`config.mk`:
```
export PLATFORM = asap7
export DESIGN_NAME = camera_pattern_gen
export DESIGN_NICKNAME = d
export VERILOG_FILES = /design/src/rtl/camgen_pkg.sv /design/src/rtl/camgen_pclk_div.sv /design/src/rtl/camera_pattern_gen.sv
export SDC_FILE = /design/constraint.sdc
export NUM_CORES = 1
export LEC_CHECK = 0
export BUFFER_PORTS_ARGS = -buffer_cell BUFx3_ASAP7_75t_R
export CAP_MARGIN = 40
export CORE_MARGIN = 2.5
export CORE_UTILIZATION = 54
export CORNER = BC
export DETAILED_ROUTE_END_ITERATION = 8
export GPL_TIMING_DRIVEN = 0
export PLACE_DENSITY = 0.73
export SYNTH_ARGS = -nofsm -noshare
export SYNTH_HDL_FRONTEND = slang
export SYNTH_SLANG_ARGS = --single-unit
```
`constraint.sdc`:
```
# times in ps, capacitances in fF
create_clock -name clock -period 340 [get_ports clock]
set_input_delay 17 -clock clock [delete_from_list [all_inputs] [get_ports clock]]
set_output_delay 17 -clock clock [all_outputs]
set_load 1 [all_outputs]
```
`src/rtl/camgen_pkg.sv`:
```
// Shared definitions for the camera pattern generator.
//   state_e : frame FSM states (IDLE, VBLANK, ACTIVE, HBLANK)
//   mode_e  : test pattern encodings
//   cnt_w   : counter width for a range of n values (never narrower than 1 bit)
package camgen_pkg;

  typedef enum logic [1:0] {
    IDLE   = 2'd0,
    VBLANK = 2'd1,
    ACTIVE = 2'd2,
    HBLANK = 2'd3
  } state_e;

  typedef enum logic [1:0] {
    MODE_COUNT = 2'd0,
    MODE_HRAMP = 2'd1,
    MODE_CHECK = 2'd2,
    MODE_CONST = 2'd3
  } mode_e;

  function automatic int unsigned cnt_w(input int unsigned n);
    return (n <= 1) ? 1 : $clog2(n);
  endfunction

endpackage

```
`src/rtl/camgen_pclk_div.sv`:
```
// Pixel clock divider.
//   clock, reset : system clock, asynchronous active-low reset
//   run          : high while the frame FSM is out of IDLE
//   pclk         : pixel clock, toggles every CLK_DIV clocks while run, held 0 otherwise
//   fall_tick    : one-clock pulse on the cycle whose edge drives pclk low
module camgen_pclk_div
  import camgen_pkg::*;
#(
  parameter int unsigned CLK_DIV = 2
) (
  input  logic clock,
  input  logic reset,
  input  logic run,
  output logic pclk,
  output logic fall_tick
);

  localparam int unsigned DIV_W = cnt_w(CLK_DIV);
  localparam logic [DIV_W-1:0] TERM = DIV_W'(CLK_DIV - 1);

  logic [DIV_W-1:0] cnt_q, cnt_d;
  logic             half_q, half_d;
  logic             pclk_q, pclk_d;
  logic             terminal;

  // Idle preload (terminal count, high half) makes the first running cycle a fall event, so the
  // first pixel period starts one clock after leaving IDLE.
  always_comb begin
    terminal  = (cnt_q == TERM);
    fall_tick = run && terminal && half_q;
    cnt_d     = cnt_q;
    half_d    = half_q;
    pclk_d    = pclk_q;
    if (!run) begin
      cnt_d  = TERM;
      half_d = 1'b1;
      pclk_d = 1'b0;
    end else if (terminal) begin
      cnt_d  = '0;
      half_d = ~half_q;
      pclk_d = ~half_q;
    end else begin
      cnt_d = cnt_q + DIV_W'(1);
    end
  end

  always_ff @(posedge clock or negedge reset) begin
    if (!reset) begin
      cnt_q  <= TERM;
      half_q <= 1'b1;
      pclk_q <= 1'b0;
    end else begin
      cnt_q  <= cnt_d;
      half_q <= half_d;
      pclk_q <= pclk_d;
    end
  end

  assign pclk = pclk_q;

endmodule

```
`src/rtl/camera_pattern_gen.sv`:
```
// DVP-style camera stimulus source: pclk/hsync/vsync/data with programmable geometry and four
// test patterns (counter, horizontal ramp, checkerboard, constant).
//   clock, reset : system clock, asynchronous active-low reset
//   enable       : run request; sampled in IDLE and at the end of each frame
//   mode         : pattern select, latched at frame start
//   pclk         : pixel clock, data valid on its rising edge
//   hsync, vsync : line/frame qualifiers
//   output_data  : pixel value, 0 outside active pixels
//   frame_done   : one-clock pulse as the last pixel period of a frame ends
// Build option: define CAMGEN_FRAME_TAG_EN to replace the first active pixel of each frame with
// the low bits of a 16-bit frame counter.
module camera_pattern_gen
  import camgen_pkg::*;
#(
  parameter int unsigned DATA_W      = 8,
  parameter int unsigned H_ACTIVE    = 160,
  parameter int unsigned H_BLANK     = 140,
  parameter int unsigned V_ACTIVE    = 120,
  parameter int unsigned V_BLANK     = 10,
  parameter int unsigned VSYNC_LINES = 2,
  parameter int unsigned CLK_DIV     = 2
) (
  input  logic              clock,
  input  logic              reset,
  input  logic              enable,
  input  logic [1:0]        mode,
  output logic              pclk,
  output logic              hsync,
  output logic              vsync,
  output logic [DATA_W-1:0] output_data,
  output logic              frame_done
);

  localparam int unsigned H_TOTAL = H_ACTIVE + H_BLANK;
  localparam int unsigned V_TOTAL = V_BLANK + V_ACTIVE;
  localparam int unsigned COL_W   = cnt_w(H_TOTAL);
  localparam int unsigned ROW_W   = cnt_w(V_TOTAL);
  localparam logic [COL_W-1:0] COL_LAST = COL_W'(H_TOTAL - 1);
  localparam logic [ROW_W-1:0] ROW_LAST = ROW_W'(V_TOTAL - 1);
  localparam logic [DATA_W-1:0] CONST_VAL = {{(DATA_W/2){1'b1}}, {(DATA_W/2){1'b0}}};

  state_e            state_q, state_d;
  mode_e             mode_q, mode_d;
  logic [ROW_W-1:0]  row_q, row_d;
  logic [COL_W-1:0]  col_q, col_d;
  logic              first_q, first_d;
  logic [DATA_W-1:0] pcount_q, pcount_d;
  logic              hsync_q, hsync_d, vsync_q, vsync_d, done_q, done_d;
  logic [DATA_W-1:0] data_q, data_d;
  logic              fall_tick, present;
  logic [DATA_W-1:0] pat;
`ifdef CAMGEN_FRAME_TAG_EN
  logic [15:0]       fcount_q;
`endif

  camgen_pclk_div #(
    .CLK_DIV(CLK_DIV)
  ) u_pclk_div (
    .clock    (clock),
    .reset    (reset),
    .run      (state_q != IDLE),
    .pclk     (pclk),
    .fall_tick(fall_tick)
  );

  // row/col name the pixel currently on the bus; first_q marks that the first pixel of a
  // frame entered from IDLE has not been put on the bus yet.
  always_comb begin
    state_d  = state_q;
    mode_d   = mode_q;
    row_d    = row_q;
    col_d    = col_q;
    first_d  = first_q;
    pcount_d = pcount_q;
    hsync_d  = hsync_q;
    vsync_d  = vsync_q;
    data_d   = data_q;
    done_d   = 1'b0;
    present  = 1'b0;
    pat      = '0;

    unique case (state_q)
      IDLE: begin
        if (enable) begin
          state_d  = VBLANK;
          row_d    = '0;
          col_d    = '0;
          first_d  = 1'b1;
          mode_d   = mode_e'(mode);
          pcount_d = '0;
        end
      end
      VBLANK, ACTIVE, HBLANK: begin
        if (fall_tick) begin
          if (first_q) begin
            first_d = 1'b0;
            present = 1'b1;
          end else if (state_q == HBLANK && row_q == ROW_LAST && col_q == COL_LAST) begin
            done_d   = 1'b1;
            row_d    = '0;
            col_d    = '0;
            pcount_d = '0;
            if (enable) begin
              state_d = VBLANK;
              mode_d  = mode_e'(mode);
              present = 1'b1;
            end else begin
              state_d = IDLE;
              hsync_d = 1'b0;
              vsync_d = 1'b0;
              data_d  = '0;
            end
          end else begin
            present = 1'b1;
            col_d   = (col_q == COL_LAST) ? '0 : col_q + COL_W'(1);
            row_d   = (col_q == COL_LAST) ? row_q + ROW_W'(1) : row_q;
            case (state_q)
              VBLANK: if (col_q == COL_LAST && row_q == ROW_W'(V_BLANK - 1)) state_d = ACTIVE;
              ACTIVE: if (col_q == COL_W'(H_ACTIVE - 1)) state_d = HBLANK;
              HBLANK: if (col_q == COL_LAST) state_d = ACTIVE;
              default: state_d = state_q;
            endcase
          end
        end
      end
    endcase

    unique case (mode_q)
      MODE_COUNT: pat = pcount_q;
      MODE_HRAMP: pat = DATA_W'(col_d);
      MODE_CHECK: pat = (((32'(col_d) ^ (32'(row_d) - V_BLANK)) & 32'd8) != 32'd0) ? '1 : '0;
      MODE_CONST: pat = CONST_VAL;
    endcase
`ifdef CAMGEN_FRAME_TAG_EN
    if (row_d == ROW_W'(V_BLANK) && col_d == '0) pat = DATA_W'(fcount_q);
`endif

    if (present) begin
      hsync_d = (state_d == ACTIVE);
      vsync_d = (32'(row_d) < VSYNC_LINES);
      data_d  = (state_d == ACTIVE) ? pat : '0;
      // Counter advances on every active pixel, including a tagged one.
      if (state_d == ACTIVE) pcount_d = pcount_q + DATA_W'(1);
    end
  end

  always_ff @(posedge clock or negedge reset) begin
    if (!reset) begin
      state_q  <= IDLE;
      mode_q   <= MODE_COUNT;
      row_q    <= '0;
      col_q    <= '0;
      first_q  <= 1'b0;
      pcount_q <= '0;
      hsync_q  <= 1'b0;
      vsync_q  <= 1'b0;
      data_q   <= '0;
      done_q   <= 1'b0;
    end else begin
      state_q  <= state_d;
      mode_q   <= mode_d;
      row_q    <= row_d;
      col_q    <= col_d;
      first_q  <= first_d;
      pcount_q <= pcount_d;
      hsync_q  <= hsync_d;
      vsync_q  <= vsync_d;
      data_q   <= data_d;
      done_q   <= done_d;
    end
  end

`ifdef CAMGEN_FRAME_TAG_EN
  always_ff @(posedge clock or negedge reset) begin
    if (!reset) begin
      fcount_q <= '0;
    end else if (done_d) begin
      fcount_q <= fcount_q + 16'd1;
    end
  end
`endif

  assign hsync       = hsync_q;
  assign vsync       = vsync_q;
  assign output_data = data_q;
  assign frame_done  = done_q;

endmodule
```
After elaboration in Yosys (flattened, before gate mapping)
Index checks and enable logic that the tools add are counted.
Widths: inputs -> output; s select.
{"block": "totals", "output_inout_bits": 12, "input_bits": 5, "wordCells": 121, "ff_bits": 44}
{"block": "classes", "addsub": 5, "order_cmp": 1, "n_reduce_logical": 15, "bitwise_logic": 2, "n_eq_ne": 18, "muxes": 67}
{"cell": "$mux 8", "count": 19}
{"cell": "$mux 9", "count": 5}
{"cell": "$pmux 8 s2", "count": 2}
{"cell": "$pmux 8 s4", "count": 1}
{"cell": "$mux 1", "count": 24}
{"cell": "$mux 2", "count": 11}
{"cell": "$pmux 9 s2", "count": 1}
{"cell": "$add 8x1->8 const B", "count": 2}
{"cell": "$eq 2x2->1 const B", "count": 5}
{"cell": "$ne 2x2->1 const B", "count": 5}
{"cell": "$add 9x1->9 const B", "count": 1}
{"cell": "$eq 9x8->1 const B", "count": 1}
{"cell": "$eq 9x9->1 const B", "count": 1}
{"cell": "$eq 8x4->1 const B", "count": 1}
{"cell": "$eq 8x8->1 const B", "count": 1}
{"cell": "$lt 8x2->1 const B", "count": 1}
{"cell": "$pmux 2 s2", "count": 2}
{"cell": "$reduce_bool 2->1", "count": 4}
{"cell": "$pmux 2 s3", "count": 1}
{"cell": "$logic_and 1x1->1", "count": 5}
{"cell": "$reduce_and 5->1", "count": 1}
{"cell": "$eq 2x1->1 const B", "count": 2}
{"cell": "$logic_not 2->1", "count": 2}
{"cell": "$ne 2x1->1 const B", "count": 2}
{"cell": "8 further kinds", "count": 8}

Logic depth before layout (Yosys ltp)
Gate-level depths: netlist of run 1.
{"block": "logic_depth", "depth_word": 13, "depth_mapped": 11, "mapped_depth_nobuf": 8}

By module
A second synthesis of run 1 with hierarchy kept.
{"block": "unflattened", "hier_cells": 327, "hier_area_um2": 43.186}
{"module": "camera_pattern_gen", "cells_per_inst": 313, "area_per_inst_um2": 41.276, "instances": 1, "seq_area_each_um2": 15.542}
{"module": "camgen_pclk_div", "cells_per_inst": 14, "area_per_inst_um2": 1.910, "instances": 1, "seq_area_each_um2": 1.137}

Least setup slack after synthesis of run 1
No wires, ideal clock.
{"block": "synth_timing", "kind": "register to register", "startpoint": "register col_q[4]", "endpoint": "register data_q[0] (netlist: output_data[0])", "stages_incl_launch_ff": 10, "arrival_ps": 254.9, "n_path_buf": 1, "setup_ps": 14.9, "setup_slack_ps": 70.3, "synth_period_minus_slack_ps": 269.7, "t_required_ps": 325.1, "cell_sequence": "DFFASRHQNx1 -> AND2x2 -> AND5x1 -> BUFx3 -> AND4x1 -> OA21x2 -> XOR2x2 -> XNOR2x1 -> AND4x1 -> AO221x1"}
{"block": "synth_between", "elab_chain_len": 12, "elab_cells_between_ends": 39, "classes_between": "add/sub: 1; eq/ne: 5; mux: 26; bitwise: 1; reduce/logical: 6"}
{"item": "start, declared", "line": "camera_pattern_gen.sv:45", "rtl": "logic [COL_W-1:0] col_q, col_d;"}
{"item": "start signal, assigned", "line": "camera_pattern_gen.sv:163", "rtl": "col_q <= col_d;"}
{"item": "$eq 9x9->1"}
{"item": "$mux 8 / $logic_and 1x1->1 (equally long branches)", "line": "camera_pattern_gen.sv:116, camera_pattern_gen.sv:98"}
{"item": "$mux 8", "line": "camera_pattern_gen.sv:98", "rtl": "end else if (state_q == HBLANK && row_q == ROW_LAST && col_q == COL_LAST) begin"}
{"item": "$mux 8", "line": "camera_pattern_gen.sv:95", "rtl": "if (first_q) begin"}
{"item": "$mux 8", "line": "camera_pattern_gen.sv:94", "rtl": "if (fall_tick) begin"}
{"item": "$pmux 8 s2", "line": "camera_pattern_gen.sv:82", "rtl": "unique case (state_q)"}
{"item": "$sub 4x4->4", "line": "camera_pattern_gen.sv:131", "rtl": "MODE_CHECK: pat = (((32'(col_d) ^ (32'(row_d) - V_BLANK)) & 32'd8) != 32'd0) ? '1 : '0;"}
{"item": "$xor 4x4->4", "line": "camera_pattern_gen.sv:131"}
{"item": "$mux 8", "line": "camera_pattern_gen.sv:131"}
{"item": "$pmux 8 s4", "line": "camera_pattern_gen.sv:128", "rtl": "unique case (mode_q)"}
{"item": "$mux 8", "line": "camera_pattern_gen.sv:141", "rtl": "data_d = (state_d == ACTIVE) ? pat : '0;"}
{"item": "$mux 8", "line": "camera_pattern_gen.sv:138", "rtl": "if (present) begin"}
{"item": "end signal, assigned", "line": "camera_pattern_gen.sv:168", "rtl": "data_q <= data_d;"}
{"item": "end, declared", "line": "camera_pattern_gen.sv:49", "rtl": "logic [DATA_W-1:0] data_q, data_d;"}
Several ways; a longest one is shown, not always the timed one.
A chain may end at the register's enable or synchronous reset.

Worst setup path in the final report of run 1
{"block": "layout_timing", "startpoint": "register col_q[0]", "endpoint": "register data_q[1] (netlist: output_data[1])"}
Same word-level chain as after synthesis.

==> results of run 1 <==
-- report_power, final --
group	internal (mW)	switching [mW]	total, mW
logic	0.00257	0.00967	0.0123
registers	0.120	0	0.120
clock network	0.0378	0.0689	0.107
total	0.161	0.0786	0.239
-- cell type report --
cell class,instances,share of cell area
Multi-Input combinational cell,197,0.431
Sequential cell,44,0.355
Timing Repair Buffer,26,0.0453
Inverter,48,0.0447
Tie cell,44,0.0410
Tap cell,62,0.0385
Buffer,13,0.0292
Clock buffer,6,0.0115
Clock inverter,2,0.00372
-- per-stage QoR --
stage | instances | hold slack, ps
final | 442 | 4.10
after global routing | 442 | 2.79
after CTS | 442 | 3.52
after detailed placement | 424 | 32.9
after global placement | 424 | 32.6
after floorplan | 346 | -8.79
-- sequential cells by signal (all words and copies together) (netlist names) --
register,flops
frame_done,1
mode_q,2
u_pclk_div.cnt_q,1
output_data,8
u_pclk_div.pclk,1
first_q,1
state_q,2
row_q,8
col_q,9
pcount_q,8
hsync,1
vsync,1
u_pclk_div.half_q,1
-- cells in the final DEF (no fill, tap or decap), drive strengths merged --
cell       Yosys  layout
AND5           6       6
NOR2          21      21
AO221          5       5
AO31           1       1
OA21           9       9
OR4            8       8
OAI21          3       3
OAI22          1       1
AO21          34      34
AO32           2       2
OR2           11      11
DFFASRHQN     44      44
TIEHI          1      44
AND2           7       7
INV           48      50
AND3          19      19
AND4           6       6
NOR3           1       1
OR3           15      15
OR5            5       5
AO22           1       1
AO211          1       1
XOR2           1       1
AOI21          3       3
NAND2         18      18
NAND3          3       3
OA22           1       1
BUF           13      45
OA211         14      14
XNOR2          1       1
-- per-layer routing --
metal	GRT usage	routed length [µm]
M2	0.135	337
M3	0.111	393
M4	0.0178	94
M5	0.0110	14
M6	0	0
M7	0	0
-- worst max-delay path, stage by stage (launching register included) --
cell,delay (ps)
DFFASRHQNx1,64
OR2x2,26
OR5x1,39
OR4x1,28
OA21x2,20
XOR2x2,27
XNOR2x1,21
AND4x1,32
AO221x1,19
-- logic make-up (layout without fill, tap and decap cells) --
logic type,Yosys count,in the layout,share of synthesized area
buffers and inverters,61,95,0.0858
xor gates and xnor gates,2,2,0.00829
other,1,44,0.00108
DFF,44,44,0.412
and+or+nand+nor,120,120,0.292
AOI/OAI and AO/OA,75,75,0.201
-- how the worst min path moves through the flow --
| stage | start | endpoint | slack, ps | cells after the start |
|---|---|---|---|---|
| final | reset | col_q[4] | 4 | 4 |
| after global routing | reset | col_q[3] | 3 | 4 |
| after CTS | reset | col_q[4] | 4 | 4 |
| after floorplan | reset | u_pclk_div.cnt_q | -9 | 0 |
| after global placement | mode[0] | mode_q[0] | 33 | 2 |
| after detailed placement | mode[0] | mode_q[0] | 33 | 2 |
-- what timing repair did --
action                                 4_1_cts  5_1_grt
setup endpoints to repair                    0        0
hold buffers                                10        0
endpoints found under the hold margin       44        0
==> metrics.txt, run 1 <==
Core Region approximately 70 µm²; Critical Path AT 322 ps; Post-Syn Instances 303; post-synth top area share 0.412; row count 31; Max Fclk between 3 and 4 GHz; Final WS setup 48.1 ps; sequential-to-total area share from yosys stat 0.412; Post-DP Area ~46 µm²; Cell Pwr Density just over 5000 mW/mm²; drt wl/cell roughly 1.9 µm; crit start category register; count of input and output buffers 16; Max H-tree Level 2; # fillers about 420; Synth area leaders DFFASRHQNx1 (41%), AO21x1 (6.9%), INVx1 (5.2%); Clock Sinks 44; CTS tree done; largest net degree at the start of global routing 32; Sequential Area ~17 µm²; multi-input logic area slightly above 20 µm²; die area around 190 µm²; top_reg_cell synth DFFASRHQNx1; maximum vdd drop roughly 1500 µV; Syn Std Cell Area 40.5 µm²; FFs w/ async S/R, synth 1.00; worst clock skew between 4 and 5 ps; area delta synth->final 16.1%; chip width around 14 µm; WP data required 370 ps; Setup crit end kind register; Worst Setup SP col_q[0]; Post-CTS Resized 0; kind of critical path register to register; DP Wirelength 612 µm; Leak around 27 nW; DRT antenna net count 0; Worst Hold Class input port to async pin; final hold violations 0; CTS Buffer Depth 2; routed vias 3116; Setup violations, final 0; fin area ~47 µm²; Unique masters post-synth between 40 and 50; Initial DRT Pass Iterations 4; Clk pin slew, worst setup/hold paths between 30 and 40 ps; initial drt markers 100; fin nets ~380; final WL 839 µm; Seq cells post-synth 44; setup TNS 0 ps; status finished, final reports clean; max-cap viol count 0; relative slew slack 0.695; Inserted Diodes 0; syn avg cell area around 0.13 µm²; Ports 17; GRT Overall Usage 0.0568; worst r2r src col_q[0]; R2R Path End output_data[1]; Placement Setup Slack 55.3 ps; # DRC 0; count leader, synth INVx1; Post-synth top cells INVx1 (48), DFFASRHQNx1 (44), AO21x1 (32); post-CTS setup buffers 0; FF-to-FF setup slack a little under 50 ps; utilization after layout 0.654; R2R depth 8; Die Ht roughly 14 µm; Total Power 0.239 mW; Max Slew Vio Count 0; crit-path max FO 7; Root Driver BUFx2; latest clock arrival within the worst-skew pair 42 ps; Vias/cell ~7; period utilisation layout 0.859; YS warnings 1; RSZ-0062 raised after global routing false; global-route wire length before repair 1.37 mm; vias in the first global route between 2k and 3k; Final Critical Period 292 ps; Overflow after GRT 0; CTS Buf Count 5; Worst Tran Pin Value just under 100 ps; fraction of layout cells with a size suffix above 1 0.266; largest area contributor in the netlist DFFASRHQNx1; Initial Utilization 0.563; Placer Congestion roughly 0.56; Setup crit end output_data[1]
Note: power is estimated with default switching activity, not from simulation.
==> run 2: changes to the inputs <==
SYNTH_HIERARCHICAL = 1   (was not set)
SYNTH_MINIMUM_KEEP_SIZE = 0   (was not set)
==> metrics.txt, run 2 <==
Max H-tree Level 2 (unchanged); Clock Sinks 44 (unchanged); DRT antenna net count 0 (unchanged); area delta synth->final 18.1% (was 16.1%); global-route wire length before repair 1.47 mm (was 1.37 mm); kind of critical path register to register (unchanged); initial drt markers 120 (was 100); post-synth top area share 0.386 (was 0.412); Initial Utilization 0.564 (was 0.563); Setup crit end kind register (unchanged); simple logic cell fraction of the synthesized area 0.280 (was 0.292); Synth area leaders DFFASRHQNx1 (39%), AO21x1 (5.9%), INVx1 (4.9%) (was DFFASRHQNx1 (41%), AO21x1 (6.9%), INVx1 (5.2%)); Die Ht 13.9 µm (was 13.7 µm); Sw Pwr 0.0825 mW (was 0.0786 mW); drt wl/cell 1.96 µm (was 1.90 µm); post-synthesis adder-cell area fraction 0 (unchanged); Ports 17 (unchanged); Placer Congestion 0.585 (was 0.555); Root Driver BUFx2 (unchanged); clock power share 0.423 (was 0.446); Inserted Diodes 0 (unchanged); Overflow after GRT 0 (unchanged); crit start category register (unchanged); # fillers 472 (was 418); fin nets 420 (was 384); multi-input logic area 22.6 µm² (was 20.3 µm²); # DRC 0 (unchanged); count of input and output buffers 16 (unchanged); CTS tree done (unchanged); Leak 30.4 nW (was 27.0 nW); vias in the first global route 2954 (was 2767); Biggest register col_q (unchanged); Final WS setup 8.35 ps (was 48.1 ps); utilization after layout 0.666 (was 0.654); die area 194 µm² (was 186 µm²); Seq pwr share 0.499 (was 0.503); Cell Pwr Density 4930 mW/mm² (was 5090 mW/mm²); combinational share of power 0.079 (was 0.051); Final Critical Period 332 ps (was 292 ps); Post-synth top cells INVx1 (48), DFFASRHQNx1 (44), AO21x1 (29) (was INVx1 (48), DFFASRHQNx1 (44), AO21x1 (32)); fraction of layout cells with a size suffix above 1 0.313 (was 0.266); GRT Overall Usage 0.0572 (was 0.0568); Internal 0.169 mW (was 0.161 mW); syn avg cell area 0.132 µm² (was 0.134 µm²); WP data required 369 ps (was 370 ps); commonest cells after routing, fill and taps aside INVx1 (48), DFFASRHQNx1 (44), TIEHIx1 (44), BUFx3 (32), AO21x1 (29) (was INVx1 (48), DFFASRHQNx1 (44), TIEHIx1 (44), AO21x1 (32), NOR2x1 (21)); max-cap viol count 0 (unchanged); latest clock arrival within the worst-skew pair 42 ps (about the same); Non-Filler Instances 480 (was 442); maximum vdd drop 2010 µV (was 1480 µV); crit-path max FO 9 (was 7); main combinational cell family by area after synthesis simple AND/OR/NAND/NOR gates (unchanged); largest area contributor in the netlist DFFASRHQNx1 (unchanged); Seq cells post-synth 44 (unchanged); Critical Path AT 360 ps (was 322 ps); Worst Tran Pin Value 96.9 ps (was 97.6 ps); final hold violations 0 (unchanged); Placement Setup Slack -29.6 ps (was 55.3 ps); Initial DRT Pass Iterations 4 (unchanged); count leader, synth INVx1 (unchanged); Total Power 0.251 mW (was 0.239 mW); Vias/cell 7.15 (was 7.05); period utilisation layout 0.975 (was 0.859); CTS Buffer Depth 2 (unchanged); DP Wirelength 671 µm (was 612 µm); status finished, final reports clean (unchanged); Syn Std Cell Area 43.2 µm² (was 40.5 µm²); Post-Place Cells 449 (was 424); fraction of the mapped netlist area in compound gates 0.233 (was 0.201); Sequential Area 16.7 µm² (unchanged); YS warnings 33 (was 1); Core Region 76.5 µm² (was 71.9 µm²); Unique masters post-synth 41 (unchanged); Max Slew Vio Count 0 (unchanged); final WL 939 µm (was 839 µm); commonest non-fill, non-tap cell in the layout INVx1 (unchanged); top_reg_cell synth DFFASRHQNx1 (unchanged); xor/xnor share of the synthesized area 0.00743 (was 0.00829); Worst Hold Class input port to async pin (unchanged); CTS Buf Count 5 (unchanged); largest net degree at the start of global routing 31 (was 32); number of flip-flops under the largest register name 9 (unchanged); worst clock skew 4.82 ps (was 4.32 ps); relative slew slack 0.697 (was 0.695); R2R depth 13 (was 8); Post-Syn Instances 327 (was 303); chip width 13.9 µm (was 13.7 µm); RSZ-0062 raised after global routing false (unchanged); switching portion of total power 0.328 (was 0.329); FFs w/ async S/R, synth 1.00 (unchanged); Clk pin slew, worst setup/hold paths 32 ps (about the same); row count 32 (was 31); Max Fclk 3.02 GHz (was 3.43 GHz); routed vias 3432 (was 3116); sequential-to-total area share from yosys stat 0.386 (was 0.412); Setup violations, final 0 (unchanged)
run 2: cell count changes after synthesis, sizes merged, moves of 4 or more:
cell / delta
AO31: +4
NOR2: -5
AND2: +4
AO32: +9
BUF: +4
OR4: +5
OR3: +4
run 2: per-stage QoR:
step | TNS (ps) | hold slack [ps] | area [µm²]
finish | 0 | 7.24 | 51.0
CTS | 0 | 6.60 | 50.0
floorplan | 0 | -8.79 | 45.0
detailed placement | -290 | 33.0 | 48.3
global placement | -263 | 33.0 | 48.3
global route | 0 | 6.64 | 51.0
run 2: logic make-up (layout without fill, tap and decap cells):
kind of cell / count (synthesis) / in the layout
xor+xnor: 2 / 2
simple gates: 126 / 127
other cells: 2 / 44
buf+inv: 67 / 113
compound gates: 86 / 86
flops: 44 / 44
run 2: what timing repair did:
action | 4_1_cts | 5_1_grt
hold buffers | 8 | 0
cloned | 0 | 1
hold endpoints to repair | 44 | 0
resized for setup | 2 | 2
pin swaps | 2 | 5
endpoints found under the setup margin | 18 | 10
setup buffers | 4 | 10
run 2: worst max-delay path, cell delays in order, from the launching register on:
cell,delay [ps]
DFFASRHQNx1,49
AND2x2,21
INVx1,12
BUFx6f,16
AND3x2,28
NAND2x2,11
OR2x2,20
BUFx3,18
OR5x1,43
AND3x1,20
AOI211x1,17
BUFx3,18
AND4x1,21
AO32x1,18
run 2: path summary, 6_finish.rpt:
kind | from | endpoint | slack [ps]
max | state_q[0] | vsync | 8
min | reset | row_q[5] | 7
max reg2reg | state_q[0] | vsync | 8
min reg2reg | vsync | vsync | 48
max in group asynchronous | reset | col_q[3] | 267
min in group clock | enable | col_q[3] | 10
run 2: power groups by stage:
| stage | Sequential [mW] | Clock, mW | Combinational, mW |
|---|---|---|---|
| floorplan | 0.129 | 0 | 0.0113 |
| global placement | 0.129 | 0 | 0.0173 |
| detailed placement | 0.129 | 0 | 0.0174 |
| CTS | 0.125 | 0.107 | 0.0196 |
| global route | 0.125 | 0.112 | 0.0212 |
| finish | 0.125 | 0.106 | 0.0198 |
run 2: routing by layer:
| layer | global-route usage | wire length, µm |
|---|---|---|
| M7 | 0 | 0 |
| M6 | 0 | 0 |
| M5 | 0.0124 | 17 |
| M4 | 0.0169 | 113 |
| M3 | 0.108 | 450 |
| M2 | 0.140 | 357 |
run 2: final cells by class:
type | instances | area share
clock buffer | 6 | 0.0106
tie | 44 | 0.0377
sequential | 44 | 0.327
inverter | 50 | 0.0435
buffer | 17 | 0.0352
tap | 64 | 0.0366
clock inverter | 2 | 0.00343
timing repair buffer | 38 | 0.0629
multi-input combinational | 215 | 0.443
==> run 3: changes to the inputs <==
HOLD_SLACK_MARGIN = 10.0   (was not set)
==> metrics.txt, run 3 (same netlist as run 2, synthesis figures left out) <==
fin nets 422 (was 420); Setup violations, final 0 (unchanged); Internal 0.170 mW (was 0.169 mW); FF-to-FF setup slack 8 ps (about the same); commonest non-fill, non-tap cell in the layout INVx1 (unchanged); # fillers 468 (was 472); # DRC 0 (unchanged); Final WS setup 8.31 ps (was 8.35 ps); count of input and output buffers 16 (unchanged); Post-Place Cells 449 (unchanged); crit start category register (unchanged); switching portion of total power 0.328 (about the same); Placement Setup Slack -29.6 ps (unchanged); clock power share 0.421 (was 0.423); final WL 931 µm (was 939 µm); DRT antenna net count 0 (unchanged); Biggest register col_q (unchanged); routed vias 3387 (was 3432); Worst Hold Class input port to async pin (unchanged); Max H-tree Level 2 (unchanged); Seq pwr share 0.497 (was 0.499); vias in the first global route 2962 (was 2954); Critical Path AT 359 ps (was 360 ps); worst clock skew 4.79 ps (was 4.82 ps); Initial Utilization 0.564 (unchanged); largest net degree at the start of global routing 43 (was 31); Worst Tran Pin Value 142 ps (was 96.9 ps); CTS Buf Count 5 (unchanged); relative slew slack 0.555 (was 0.697); Overflow after GRT 0 (unchanged); Final Critical Period 332 ps (about the same); maximum vdd drop 1990 µV (was 2010 µV); WP data required 368 ps (was 369 ps); row count 32 (unchanged); Max Slew Vio Count 0 (unchanged); Leak 30.3 nW (was 30.4 nW); Clock Sinks 44 (unchanged); Setup crit end kind register (unchanged); Core Region 76.5 µm² (unchanged); die area 194 µm² (unchanged); Non-Filler Instances 482 (was 480); combinational share of power 0.082 (was 0.079); fraction of layout cells with a size suffix above 1 0.316 (was 0.313); Die Ht 13.9 µm (unchanged); crit-path max FO 9 (unchanged); CTS Buffer Depth 2 (unchanged); drt wl/cell 1.93 µm (was 1.96 µm); Ports 17 (unchanged); CTS tree done (unchanged); Cell Pwr Density 4940 mW/mm² (was 4930 mW/mm²); Initial DRT Pass Iterations 4 (unchanged); Inserted Diodes 0 (unchanged); DP Wirelength 671 µm (unchanged); RSZ-0062 raised after global routing false (unchanged); R2R depth 13 (unchanged); period utilisation layout 0.976 (was 0.975); Root Driver BUFx2 (unchanged); initial drt markers 93 (was 120); latest clock arrival within the worst-skew pair 42 ps (about the same); R2R Path End vsync (unchanged); Max Fclk 3.01 GHz (was 3.02 GHz); max-cap viol count 0 (unchanged); final hold violations 0 (unchanged); worst r2r src state_q[0] (unchanged); Placer Congestion 0.585 (unchanged); chip width 13.9 µm (unchanged); kind of critical path register to register (unchanged); GRT Overall Usage 0.0573 (was 0.0572); status finished, final reports clean (unchanged); Clk pin slew, worst setup/hold paths 32 ps (about the same); global-route wire length before repair 1.48 mm (was 1.47 mm); Sw Pwr 0.0826 mW (was 0.0825 mW); Vias/cell 7.03 (was 7.15); commonest cells after routing, fill and taps aside INVx1 (48), DFFASRHQNx1 (44), TIEHIx1 (44), BUFx3 (30), AO21x1 (29) (was INVx1 (48), DFFASRHQNx1 (44), TIEHIx1 (44), BUFx3 (32), AO21x1 (29)); number of flip-flops under the largest register name 9 (unchanged); area delta synth->final 18.3% (was 18.1%)
run 3: cell types whose count changed in the layout (fill, tap and decap cells not counted), sizes merged:
| cell | before | now |
|---|---|---|
| BUF | 61 | 63 |
run 3: repair_timing:
| item | in CTS | in global routing |
|---|---|---|
| resized for setup | 2 | 2 |
| pin swaps | 2 | 4 |
| setup buffers | 4 | 8 |
| cloned | 0 | 1 |
| endpoints found under the setup margin | 18 | 10 |
| hold buffers | 12 | 0 |
| endpoints found under the hold margin | 48 | 0 |
run 3: power by group through the flow:
stage               Clock, mW  Sequential [mW]  Combinational, mW
floorplan                   0            0.129             0.0113
global route            0.112            0.125             0.0222
detailed placement          0            0.129             0.0174
CTS                     0.107            0.125             0.0206
global placement            0            0.129             0.0173
finish                  0.106            0.125             0.0208
run 3: worst max path at each step:
| stage | start | to | slack [ps] | depth (start not counted) |
|---|---|---|---|---|
| CTS | state_q[0] | output_data[5] | 2 | 12 |
| global route | state_q[0] | vsync | 1 | 13 |
| floorplan | state_q[0] | output_data[4] | 5 | 12 |
| global placement | state_q[0] | output_data[5] | -28 | 12 |
| detailed placement | state_q[0] | output_data[5] | -30 | 12 |
| finish | state_q[0] | vsync | 8 | 13 |
run 3: cell type report:
type / instances / area (µm²) / area share
inverters: 50 / 2.22 / 0.0434
flip-flops and latches: 44 / 16.7 / 0.326
well taps: 64 / 1.87 / 0.0365
plain buffers: 17 / 1.79 / 0.0351
clock inverters: 2 / 0.175 / 0.00342
repair buffers: 40 / 3.32 / 0.0650
clock buffers: 6 / 0.539 / 0.0106
tie cells: 44 / 1.92 / 0.0377
multi-input cells: 215 / 22.6 / 0.442
run 3: worst max-delay path, stage by stage (launching register included):
cell and delay [ps]:
DFFASRHQNx1 49, AND2x2 21, INVx1 12, BUFx6f 16, AND3x2 28, NAND2x2 11
OR2x2 20, BUFx3 18, OR5x1 43, AND3x1 20, AOI211x1 17, BUFx3 17
AND4x1 21, AO32x1 18
run 3: metrics by stage:
stage	power, mW	setup TNS (ps)	instance area (µm²)	util	hold WS, ps
after floorplan	0.141	0	45.0	-	-8.79
after global placement	0.147	-263	48.3	0.631	33.0
after detailed placement	0.147	-290	48.3	0.631	33.0
after CTS	0.253	0	50.3	0.657	10.7
after global routing	0.259	0	51.1	0.668	11.3
final	0.252	0	51.1	0.668	11.8
run 3: per-layer routing:
metal  wire length [µm]  share of wire  up-vias  global-route usage
M7                    0              0        -                   0
M4                  103           0.11       14              0.0169
M1                    -              -     1301                   -
M3                  448           0.48      227               0.110
M6                    0              0        0                   0
M5                   17          0.018        0              0.0124
M2                  361           0.39     1845               0.139
